$ cat config.mk
export PLATFORM = asap7
export DESIGN_NAME = param_readback
export DESIGN_NICKNAME = d
export VERILOG_FILES = /design/src/rtl/alarm_pkg.sv /design/src/rtl/param_readback_dwell_counter.sv /design/src/rtl/param_readback.sv
export SDC_FILE = /design/constraint.sdc
export NUM_CORES = 1
export LEC_CHECK = 0
export ABC_AREA = 1
export BUFFER_PORTS_ARGS = -buffer_cell BUFx2_ASAP7_75t_R
export CAP_MARGIN = 10
export CORE_MARGIN = 0.75
export CORE_UTILIZATION = 54
export CORNER = BC
export DETAILED_ROUTE_END_ITERATION = 10
export HOLD_SLACK_MARGIN = 8.0
export PLACE_DENSITY = 0.8
export REMOVE_ABC_BUFFERS = 1
export SLEW_MARGIN = 20
export SYNTH_ARGS = -nofsm -noshare
export SYNTH_HDL_FRONTEND = slang
export SYNTH_SLANG_ARGS = --single-unit
$ cat constraint.sdc
# times in ps, capacitances in fF
create_clock -name clock -period 220 [get_ports clock]
set_input_delay 22 -clock clock [delete_from_list [all_inputs] [get_ports clock]]
set_output_delay 22 -clock clock [all_outputs]
set_load 3 [all_outputs]
$ cat src/rtl/alarm_pkg.sv
// Shared definitions for the alarm controller: interval/slot codes used by the
// alarm FSM, the parameter store and the readback scanner, plus the readback
// state encoding and a slot-advance helper.
package alarm_pkg;

  localparam int SLOT_W = 2;

  typedef enum logic [SLOT_W-1:0] {
    ARM_DELAY    = 2'd0,
    DRIVER_DELAY = 2'd1,
    PASS_DELAY   = 2'd2,
    ALARM_ON     = 2'd3
  } interval_e;

  typedef enum logic [1:0] {
    IDLE    = 2'd0,
    REQUEST = 2'd1,
    CAPTURE = 2'd2,
    DWELL   = 2'd3
  } readback_state_e;

  // Step to the following slot, falling back to the first slot after the last.
  function automatic logic [SLOT_W-1:0] next_slot(input logic [SLOT_W-1:0] slot,
                                                  input logic [SLOT_W-1:0] last_slot);
    logic [SLOT_W-1:0] result;
    if (slot == last_slot) result = ARM_DELAY;
    else                   result = slot + SLOT_W'(1);
    return result;
  endfunction

endpackage

$ cat src/rtl/param_readback_dwell_counter.sv
// Dwell timer for the parameter readback scanner: loaded with the number of
// one-second ticks a value stays on display, counts ticks down, and flags the
// tick that ends the dwell.
module dwell_counter #(
  parameter int LOAD_VALUE = 2,
  parameter int CNT_W      = $clog2(LOAD_VALUE + 1)
) (
  input  logic clock,
  input  logic reset,
  input  logic load,
  input  logic tick,
  output logic expire
);

  logic [CNT_W-1:0] count;

  // Load wins over a simultaneous tick so the full dwell always starts fresh.
  always_ff @(posedge clock or posedge reset) begin
    if (reset) begin
      count <= '0;
    end else if (load) begin
      count <= CNT_W'(LOAD_VALUE);
    end else if (tick && (count != '0)) begin
      count <= count - CNT_W'(1);
    end
  end

  assign expire = tick && (count == CNT_W'(1));

endmodule

$ cat src/rtl/param_readback.sv
// Sequential readback of the alarm controller's time-parameter store. A rising
// edge on the review switch walks every slot, reading each through the shared
// store port and holding it on the display for a fixed number of 1 Hz ticks.
// Build option: PARAM_READBACK_CONTINUOUS_EN makes the scan loop forever
// (no done pulse) until abort or reset.
module param_readback
  import alarm_pkg::*;
#(
  parameter int NUM_SLOTS     = 4,
  parameter int DWELL_SECONDS = 2,
  parameter int VALUE_W       = 4
) (
  input  logic               clock,
  input  logic               reset,
  input  logic               start,
  input  logic               abort,
  input  logic               one_hz_enable,
  input  logic               rd_gnt,
  input  logic [VALUE_W-1:0] rd_data,
  output logic               rd_req,
  output logic [1:0]         rd_sel,
  output logic [1:0]         disp_slot,
  output logic [VALUE_W-1:0] disp_value,
  output logic               disp_valid,
  output logic               busy,
  output logic               done
);

  localparam int                CNT_W     = $clog2(DWELL_SECONDS + 1);
  localparam logic [SLOT_W-1:0] LAST_SLOT = SLOT_W'(NUM_SLOTS - 1);

  readback_state_e   state;
  readback_state_e   state_next;
  logic              start_q;
  logic              start_edge;
  logic [SLOT_W-1:0] slot;
  logic              dwell_load;
  logic              dwell_tick;
  logic              dwell_expire;

  assign start_edge = start & ~start_q;
  assign dwell_load = (state == CAPTURE);
  assign dwell_tick = one_hz_enable && (state == DWELL);

  dwell_counter #(
    .LOAD_VALUE (DWELL_SECONDS),
    .CNT_W      (CNT_W)
  ) u_dwell (
    .clock  (clock),
    .reset  (reset),
    .load   (dwell_load),
    .tick   (dwell_tick),
    .expire (dwell_expire)
  );

  // State register.
  always_ff @(posedge clock or posedge reset) begin
    if (reset) state <= IDLE;
    else       state <= state_next;
  end

  // Next-state decode; abort overrides everything, including a start edge.
  always_comb begin
    state_next = state;
    if (abort) begin
      state_next = IDLE;
    end else begin
      case (state)
        IDLE:    if (start_edge) state_next = REQUEST;
        REQUEST: if (rd_gnt) state_next = CAPTURE;
        CAPTURE: state_next = DWELL;
        DWELL: begin
          if (dwell_expire) begin
`ifdef PARAM_READBACK_CONTINUOUS_EN
            state_next = REQUEST;
`else
            if (slot == LAST_SLOT) state_next = IDLE;
            else                   state_next = REQUEST;
`endif
          end
        end
        default: state_next = IDLE;
      endcase
    end
  end

  // Outputs decoded purely from registered state so rd_req cannot glitch.
  always_comb begin
    rd_req = (state == REQUEST);
    rd_sel = slot;
    busy   = (state != IDLE);
  end

  // Slot pointer, display registers, edge detector and done pulse. start_q
  // resets high so a switch already on when reset releases is not an edge.
  always_ff @(posedge clock or posedge reset) begin
    if (reset) begin
      start_q    <= 1'b1;
      slot       <= ARM_DELAY;
      disp_slot  <= '0;
      disp_value <= '0;
      disp_valid <= 1'b0;
      done       <= 1'b0;
    end else begin
      start_q <= start;
      done    <= 1'b0;
      if (abort) begin
        disp_valid <= 1'b0;
        slot       <= ARM_DELAY;
      end else begin
        case (state)
          IDLE: begin
            if (start_edge) slot <= ARM_DELAY;
          end
          CAPTURE: begin
            disp_value <= rd_data;
            disp_slot  <= slot;
            disp_valid <= 1'b1;
          end
          DWELL: begin
            if (dwell_expire) begin
              slot <= next_slot(slot, LAST_SLOT);
`ifndef PARAM_READBACK_CONTINUOUS_EN
              if (slot == LAST_SLOT) begin
                done       <= 1'b1;
                disp_valid <= 1'b0;
              end
`endif
            end
          end
          default: begin
          end
        endcase
      end
    end
  end

endmodule

# [Yosys cells after proc, flatten, opt, wreduce, memory -nomap -nowiden]
# Index checks and enable logic that the tools add are counted.
[word_totals] regBits=15 elab_cells=56 inputBits=10 output_inout_bits=12
[op_classes] n_addsub=2 eq_ne=9 n_reduce_logical=13 bitwise_logic=3 muxes=21
[ops] op="2-bit two-way mux" n=10
[ops] op="3-bit inequality test, second input constant" n=3
[ops] op="3-bit AND reduction" n=3
[ops] op="1-bit two-way mux" n=8
[ops] op="2-bit one-hot mux with 4 select lines" n=1
[ops] op="2-bit equality test, second input constant" n=3
[ops] op="2-bit nonzero test" n=3
[ops] op="3-bit nonzero test" n=2
[ops] op="2-bit by 1-bit equality test with 1-bit output, second input constant" n=2
[ops] op="2-bit one-hot mux with 2 select lines" n=1
[ops] op="1-bit logical AND" n=3
[ops] op="3-bit by 2-bit inequality test with 1-bit output, second input constant" n=1
[ops] op="2-bit by 1-bit adder with 2-bit output, second input constant" n=1
[ops] op="2-bit zero test" n=1
[ops] op="1-bit inverter" n=2
[ops] op="1-bit one-hot mux with 2 select lines" n=1
[ops] op="2-bit AND reduction" n=1
[ops] op="2-bit by 1-bit subtractor with 2-bit output, second input constant" n=1
[ops] op="1-bit bitwise AND" n=1

# [Logic depth before layout (Yosys ltp)]
# Gate-level depths: netlist of run 1.
[logic_depth] word_depth=6 depth_mapped=7 ltp_nobuf=7

# [Cells and area by module]
# From an unflattened synthesis of run 1, not the netlist that was laid out.
[hier_totals] hier_cells=100 area_unflattened_um2=13.384
[by_module_without_submodules] module="param_readback" area_per_inst_um2=11.635 n_inst=1 cells_per_inst=86 seq_area_each_um2=4.928
[by_module_without_submodules] module="dwell_counter" area_per_inst_um2=1.750 n_inst=1 cells_per_inst=14 seq_area_each_um2=0.758

# [Worst setup path after synthesis of run 1]
# OpenSTA, ideal clock, no wires.
[synth_timing] kind="flip-flop to flip-flop" from="register state[1]" to="register slot[0], in the netlist rd_sel[0]" path_slack_ps=58.0 stages_incl_launch_ff=7 t_required_ps=205.1 synth_period_minus_slack_ps=162.0 n_path_buf=0 arrival_time_ps=147.1 setup_ps=14.9 path_cell_list="DFFASRHQNx1 > NOR2x2 > NAND2x2 > OAI21x1 > NAND3x2 > NOR2x1 > NOR2x2"
[synth_via] elab_chain_len=5 elab_cells_between_ends=10 cone_classes="eq/ne: 3; mux: 2; reduce/logical: 5"
[synth_rtl] item="from (decl)" line_no="param_readback.sv:32" rtl="readback_state_e state;"
[synth_rtl] item="from (signal assigned)" line_no="param_readback.sv:59" rtl="else state <= state_next;"
[synth_rtl] item="2-bit equality test" line_no="param_readback.sv:43, param_readback.sv:111"
[synth_rtl] item="1-bit logical AND" line_no="param_readback.sv:43" rtl="assign dwell_tick = one_hz_enable && (state == DWELL);"
[synth_rtl] item="1-bit logical AND" line_no="param_readback_dwell_counter.sv:28" rtl="assign expire = tick && (count == CNT_W'(1));"
[synth_rtl] item="3-bit inequality test (no line)"
[synth_rtl] item="3-bit AND reduction (no line)"
[synth_rtl] item="to (signal assigned)" line_no="param_readback.sv:122" rtl="slot <= next_slot(slot, LAST_SLOT);"
[synth_rtl] item="to (decl)" line_no="param_readback.sv:36" rtl="logic [SLOT_W-1:0] slot;"
# Several ways; a longest one is shown, not always the timed one.
# A chain may end at the register's enable or synchronous reset.

# [Worst setup path in the final report of run 1]
[layout_timing] from="register state[1]" to="output rd_req"
[layout_via] elab_chain_len=1
[layout_rtl] item="2-bit by 1-bit equality test with 1-bit output" line_no="param_readback.sv:89" rtl="rd_req = (state == REQUEST);"
[layout_rtl] item="to (decl)" line_no="param_readback.sv:20" rtl="output logic rd_req,"
# No other way between the ends.

==> impl_results.md, run 1 <==
- Clock latency on the worst-skew pair: 32 ps
- Status: finished clean
- Maximum vdd drop: 10640 uV
- Leak: 0.007304 uW
- Final Hold Fails: 0
- Simple-gate share of the synthesized area: 30.15%
- Initial drt markers: 2
- Main combinational cell family by area after synthesis: simple AND/OR/NAND/NOR gates
- Vias in the first global route: 877
- CTS Buf Count: 3
- Clk_skew: 2.450 ps
- Reg2reg end: rd_sel[0]
- HPWL Detailed: 168.2 um
- Max_cap viols: 0
- Worst hold path class: input pin to async pin
- Critical Path End: rd_req
- Setup TNS: 0 ps
- IO Port Bufs: 21
- Die area: 40.95 um2
- Setup crit end kind: output pin
- Core ar.: 22.31 um2
- Net Sw Frac: 46.17%
- Mapped Area: 12.96 um2
- IO Pins: 22
- Worst slew pin tran: 94.53 ps
- Total grt overflow: 0
- Crit-path max FO: 5
- Critical-path cell list: INVx1 > NOR2x1 > BUFx2
- Row cnt: 17
- Flop-to-flop setup slack: 39 ps
- H-tree depth: 1
- Crit path launch type: register
- Post-synth top area share: 43.87%
- Wire length on M3: 101 um
- Cell Pwr Density: 32990 nW/um2
- Root Buffer: BUFx2
- Max Clk Rate: 5.533 GHz
- Post-synthesis adder-cell area fraction: 0%
- Final instance area: 16.30 um2
- WL M2: 75 um
- Pins Over Slew Limit: 0
- Sequential fraction of the synthesis area: 43.87%
- Largest area contributor in the netlist: DFFASRHQNx1
- Antenna-violating nets left: 0
- DP Area: 15.86 um2
- Num Clock Sinks: 15
- Final period util: 82.15%
- Initial Utilization: 58.11%
- # nets final: 146
- Critical Path RT: 198 ps
- CTS clk-pin slew, worst paths: 20 ps
- CP Launch Point: state[1]
- Routed vias: 903
- Crit path largest cell delay: 64 ps
- ANT cells: 0
- Xor and xnor fraction of the mapped netlist area: 0%
- Share of cells above drive strength 1: 29.63%
- Area contributors post-synth: DFFASRHQNx1, NOR2x1, INVx1, NAND2x1, AND3x1
- Compound-cell area share of the yosys netlist: 15.52%
- CTS tree: built
- Mean Syn Cell Area: 0.1350 um2
- Clk buf depth: 2
- Internal power component: 289.4 uW
- Synth cell types: 24
- Critical R2R Launch: state[0]
- M4 WL post-DR: 20 um
- CP Data Arrival Time: 159 ps
- P_sw: 248.3 uW
- RSZ-0062 raised after global routing: false
- Post-CTS sizing: 0
- Slowest cell on crit path: DFFASRHQNx1
- WL/cell: 1.213 um
- Area delta synth->final: 25.76%
- Die width: 6.399 um
- Min cycle time layout: 180.7 ps
- Chip height: 6.399 um
- Comb power frac: 55.4%
- Setup-failing EPs final: 0
- Vias/cell: 5.343
- Synth Instances: 96
- # DRC: 0
- Gr usage total: 6.484%
- Clock Power Share: 10.6%
- GP Congestion: 0.5158
- Flop pwr share: 34.0%
- Synth warn: 1
- First-pass GRT wire length: 349 um
- Aggregate routed wire length: 205 um
- Crit path kind: register to output pin
- Flip-flop and latch count after synthesis: 15
- Largest net degree at the start of global routing: 16
- Slew HR: 70.46%
- Worst reg-to-reg path cell count: 6
- DR pass1 iterations: 2
## flip-flops by register name, summed over array words and instances (netlist names)
name,flops
disp_slot,2
disp_valid,1
disp_value,4
done,1
rd_sel,2
start_q,1
state,2
u_dwell.count,2
## per-layer routing
layer | track usage, % | share of wire, %
M7 | 0 | 0
M6 | 0 | 0
M5 | 2.236 | 3.4
M4 | 2.160 | 9.8
M3 | 13.29 | 49
M2 | 13.99 | 37
## cell usage after synthesis
| master | count |
|---|---|
| AND2x4 | 1 |
| AND3x1 | 7 |
| AND4x1 | 1 |
| AO21x1 | 7 |
| AO31x2 | 1 |
| AOI21x1 | 4 |
| BUFx3 | 1 |
| BUFx6f | 1 |
| DFFASRHQNx1 | 15 |
| INVx1 | 19 |
| INVx2 | 3 |
| INVx3 | 1 |
| NAND2x1 | 8 |
| NAND2x2 | 2 |
| NAND3x1 | 1 |
| NAND3x2 | 1 |
| NOR2x1 | 12 |
| NOR2x2 | 2 |
| NOR3x1 | 1 |
| OA21x2 | 2 |
| OAI21x1 | 3 |
| OAI22x1 | 1 |
| OR4x1 | 1 |
| TIEHIx1 | 1 |
## metrics by stage
| step | util [%] | power, uW | cells | hold slack (ps) | setup slack [ps] |
|---|---|---|---|---|---|
| 3_5_place_dp | 71.11 | 485.2 | 163 | 25.00 | 42.97 |
| 5_1_grt | 73.07 | 559.2 | 169 | 9.531 | 33.53 |
| 6_report | 73.07 | 537.7 | 169 | 7.278 | 39.27 |
| 2_1_floorplan | - | 421.7 | 108 | 12.03 | 50.73 |
| 3_3_place_gp | 71.11 | 481.0 | 163 | 24.82 | 46.65 |
| 4_1_cts | 73.07 | 540.7 | 169 | 9.468 | 39.43 |
## worst min path at each step
stage	depth (start not counted)	slack (ps)	to	start
4_1_cts	2	9	disp_valid	reset
3_3_place_gp	1	25	start_q	start
3_5_place_dp	1	25	start_q	start
2_1_floorplan	0	12	start_q	start
6_report	2	7	state[1]	reset
5_1_grt	3	10	disp_value[3]	rd_data[3]
## area by class of cell
| type | instances | area [um2] |
|---|---|---|
| fill | 130 | 6.007 |
| timing repair buffer | 23 | 1.677 |
| sequential | 15 | 5.686 |
| inverter | 23 | 1.079 |
| tap | 34 | 0.9914 |
| clock buffer | 4 | 0.2916 |
| multi-input combinational | 55 | 5.919 |
| tie | 15 | 0.6561 |
## kinds of logic after synthesis
family,after synthesis
DFF,15
AOI/OAI and AO/OA,18
and+or+nand+nor,37
other,1
buffers and inverters,25
## power by group through the flow
stage | sequential (uW) | clock [uW] | combinational (uW)
final | 183 | 56.9 | 298
after global routing | 186 | 60.3 | 313
after CTS | 183 | 57.0 | 300
after detailed placement | 186 | 0 | 299
after global placement | 185 | 0 | 296
after floorplan | 184 | 0 | 238
## critical path: cells and delay by family, from the launching register on
kind,cells,cell delay [ps]
flops,1,64
buf+inv,2,47
simple gates,1,15
## repair_timing
action | CTS | global route
hold endpoints to repair | 1 | 0
hold buffers | 2 | 0
setup buffers | 0 | 0
## cell usage in the layout, fill, tap and decap left out, drive strengths merged
cell / Yosys / final
AND4: 1 / 1
NOR2: 14 / 14
OR4: 1 / 1
OAI22: 1 / 1
TIEHI: 1 / 15
AND2: 1 / 1
AND3: 7 / 7
INV: 23 / 23
OA21: 2 / 2
OAI21: 3 / 3
DFFASRHQN: 15 / 15
NAND3: 2 / 2
NOR3: 1 / 1
AO31: 1 / 1
NAND2: 10 / 10
AOI21: 4 / 4
BUF: 2 / 27
AO21: 7 / 7
(Power assumes the default switching activity.)
==> run 2: changes to the inputs <==
--- a/config.mk
+++ b/config.mk
@@ -5,15 +5,15 @@
 export SDC_FILE = /design/constraint.sdc
 export NUM_CORES = 1
 export LEC_CHECK = 0
-export ABC_AREA = 1
+export ABC_AREA = 0
 export BUFFER_PORTS_ARGS = -buffer_cell BUFx2_ASAP7_75t_R
 export CAP_MARGIN = 10
 export CORE_MARGIN = 0.75
-export CORE_UTILIZATION = 54
+export CORE_UTILIZATION = 52
 export CORNER = BC
 export DETAILED_ROUTE_END_ITERATION = 10
 export HOLD_SLACK_MARGIN = 8.0
-export PLACE_DENSITY = 0.8
+export PLACE_DENSITY = 0.79
 export REMOVE_ABC_BUFFERS = 1
 export SLEW_MARGIN = 20
 export SYNTH_ARGS = -nofsm -noshare
==> constraint.sdc (replaced) <==
# times in ps, capacitances in fF
create_clock -name clock -period 170 [get_ports clock]
set_input_delay 17 -clock clock [delete_from_list [all_inputs] [get_ports clock]]
set_output_delay 17 -clock clock [all_outputs]
set_load 3 [all_outputs]
==> impl_results.md, run 2 <==
- Status: finished clean (unchanged)
- Worst slew pin tran: 93.10 ps (was 94.53 ps)
- ANT cells: 0 (unchanged)
- GP Congestion: 0.5233 (was 0.5158)
- Critical-path cell list: INVx4 > AND4x2 > AOI211x1 > AO221x2 (was INVx1 > NOR2x1 > BUFx2)
- CP Launch Point: state[1] (unchanged)
- Count leader, synth: INVx1 (unchanged)
- Comb power frac: 41.5% (was 55.4%)
- Mean Syn Cell Area: 0.1419 um2 (was 0.1350 um2)
- Hold_ws: 9.775 ps (was 7.278 ps)
- Initial drt markers: 20 (was 2)
- Gr usage total: 7.349% (was 6.484%)
- M4 WL post-DR: 18 um (was 20 um)
- # nets final: 140 (was 146)
- Clock Power Share: 15.8% (was 10.6%)
- Final Hold Fails: 0 (unchanged)
- WL/cell: 1.199 um (was 1.213 um)
- H-tree depth: 1 (unchanged)
- CTS tree: built (unchanged)
- First-pass GRT wire length: 338 um (was 349 um)
- Crit path kind: register to register (was register to output pin)
- Maximum vdd drop: 9277 uV (was 10640 uV)
- Max reg flops: 4 (unchanged)
- Worst hold path class: input pin to register (was input pin to async pin)
- Setup TNS: 0 ps (unchanged)
- Net Sw Frac: 37.63% (was 46.17%)
- Most common cell after layout, fill and taps aside: BUFx2 (unchanged)
- Synth warn: 1 (unchanged)
- CTS Buf Count: 3 (unchanged)
- Die width: 6.143 um (was 6.399 um)
- Pins Over Slew Limit: 0 (unchanged)
- Internal power component: 288.7 uW (was 289.4 uW)
- DR pass1 iterations: 2 (unchanged)
- Area delta synth->final: 36.15% (was 25.76%)
- Final instance area: 15.27 um2 (was 16.30 um2)
- DP Area: 14.17 um2 (was 15.86 um2)
- Antenna-violating nets left: 0 (unchanged)
- Async S/R FF share, synth: 100.0% (unchanged)
- Flop pwr share: 42.7% (was 34.0%)
- Critical Path RT: 198 ps (about the same)
- Area contributors post-synth: DFFASRHQNx1, OA21x2, INVx1, NAND2x1, AND3x1 (was DFFASRHQNx1, NOR2x1, INVx1, NAND2x1, AND3x1)
- Sequential fraction of the synthesis area: 50.72% (was 43.87%)
- Clock latency on the worst-skew pair: 31 ps (was 32 ps)
- Crit path launch type: register (unchanged)
- Vias/cell: 5.366 (was 5.343)
- Largest area contributor in the netlist: DFFASRHQNx1 (unchanged)
- Max Clk Rate: 6.108 GHz
- Hold Crit Start: rd_data[2]
- Flip-flop and latch count after synthesis: 15 (unchanged)
- Slew HR: 70.91% (was 70.46%)
- Root Buffer: BUFx2 (unchanged)
- Num Clock Sinks: 15 (unchanged)
- Synth cell types: 23 (was 24)
- Slowest cell on crit path: DFFASRHQNx1 (unchanged)
- Leak: 0.006991 uW (was 0.007304 uW)
- Wire length on M3: 105 um (was 101 um)
- Clk_skew: 1.834 ps (was 2.450 ps)
- Share of cells above drive strength 1: 42.64% (was 29.63%)
- IO Pins: 22 (unchanged)
- Row cnt: 16 (was 17)
- Critical R2R Launch: state[1] (was state[0])
- Crit path largest cell delay: 64 ps (about the same)
- Most flops, register: disp_value (unchanged)
- Crit-path max FO: 7 (was 5)
- Final period util: 96.31%
- Chip height: 6.143 um (was 6.399 um)
- Total grt overflow: 0 (unchanged)
- HPWL Detailed: 149 um (was 168.2 um)
- Vias in the first global route: 857 (was 877)
- Post-CTS setup buffer count: 0 (unchanged)
- Primary FF master, synth: DFFASRHQNx1 (unchanged)
- IO Port Bufs: 21 (unchanged)
- RSZ-0062 raised after global routing: false (unchanged)
- Clk buf depth: 2 (unchanged)
- Core ar.: 19.83 um2 (was 22.31 um2)
- Mapped Area: 11.21 um2 (was 12.96 um2)
- Synth Instances: 79 (was 96)
- Most frequent cells in the layout: BUFx2, INVx1, DFFASRHQNx1, TIEHIx1 (was BUFx2, INVx1, DFFASRHQNx1, TIEHIx1, NOR2x1)
- P_sw: 174.2 uW (was 248.3 uW)
- Initial Utilization: 56.54% (was 58.11%)
- CTS clk-pin slew, worst paths: 19 ps (was 20 ps)
- Aggregate routed wire length: 193 um (was 205 um)
- Post-synth top area share: 50.72% (was 43.87%)
- WL M2: 64 um (was 75 um)
- Min cycle time layout: 163.7 ps
- Die area: 37.74 um2 (was 40.95 um2)
- Largest net degree at the start of global routing: 16 (unchanged)
- # DRC: 0 (unchanged)
- Final Worst Setup Slack: 6.278 ps (was 39.27 ps)
- Setup crit end kind: register (was output pin)
- Pre-CTS setup slack: 10.55 ps (was 42.97 ps)
- Cell Pwr Density: 30320 nW/um2 (was 32990 nW/um2)
- Top post-synthesis cells by count: INVx1, DFFASRHQNx1, NAND2x1, OA21x2, AND3x1 (was INVx1, DFFASRHQNx1, NOR2x1, NAND2x1)
- Max_cap viols: 0 (unchanged)
- Setup-failing EPs final: 0 (unchanged)
- Routed vias: 864 (was 903)
- CP Data Arrival Time: 192 ps (was 159 ps)
[run 2: cell count changes after synthesis, sizes merged, moves of 2 or more]
cell / delta
NOR2: -12
AO21: -5
AND3: -2
OR3: +3
AOI21: -3
INV: -5
NAND3: -2
AND4: +2
NAND2: -2
AND2: +2
OA21: +6
[run 2: worst paths after layout]
check,endpoint,slack [ps],cells after the start
setup / recovery,rd_sel[1],6,4
hold / removal,disp_value[2],10,3
setup reg to reg,rd_sel[1],6,4
hold reg to reg,u_dwell.count[0],43,1
max in group asynchronous,start_q,114,3
min in group asynchronous,disp_slot[0],14,3
[run 2: cell type report]
cell class | instances | area [um2]
Clock buffer | 4 | 0.2916
Fill cell | 103 | 4.564
Inverter | 18 | 0.8602
Multi-Input combinational cell | 42 | 4.243
Sequential cell | 15 | 5.686
Tap cell | 32 | 0.9331
Tie cell | 15 | 0.6561
Timing Repair Buffer | 35 | 2.595
[run 2: per-layer routing]
| metal | track usage [%] | share of wire, % |
|---|---|---|
| M5 | 3.222 | 2.6 |
| M4 | 2.384 | 9.3 |
| M7 | 0 | 0 |
| M2 | 15.20 | 33 |
| M3 | 15.22 | 54 |
| M6 | 0 | 0 |
[run 2: cells by family (layout without fill, tap and decap cells)]
family,Yosys count,in the layout,share of synthesized area [%]
simple gates,25,25,20.29
other cells,1,15,0.3901
flops,15,15,50.72
compound gates,17,17,17.56
buf+inv,21,57,11.05
[run 2: power groups by stage]
stage | clock network, uW | logic [uW] | registers, uW
6_report | 73.1 | 192 | 198
5_1_grt | 77.0 | 202 | 200
4_1_cts | 73.2 | 193 | 197
3_5_place_dp | 0 | 186 | 201
3_3_place_gp | 0 | 185 | 200
2_1_floorplan | 0 | 133 | 200
[run 2: timing repair]
action | in CTS | in global routing
hold buffers | 11 | 0
hold endpoints to repair | 21 | 0
gates resized for setup | 0 | 0
[run 2: worst max-delay path, delay by kind of cell, from the launching register on]
kind / cells / cell delay [ps]
flip-flops: 1 / 64
AO/OA/AOI/OAI: 2 / 50
AND/OR/NAND/NOR: 1 / 30
buffers and inverters: 1 / 14
[run 2: per-stage QoR]
step | std cells | utilization (%) | total power, uW
floorplan | 90 | - | 333.2
global placement | 146 | 71.47 | 385.1
detailed placement | 146 | 71.47 | 387.0
CTS | 161 | 76.99 | 463.4
global route | 161 | 76.99 | 479.3
finish | 161 | 76.99 | 462.9
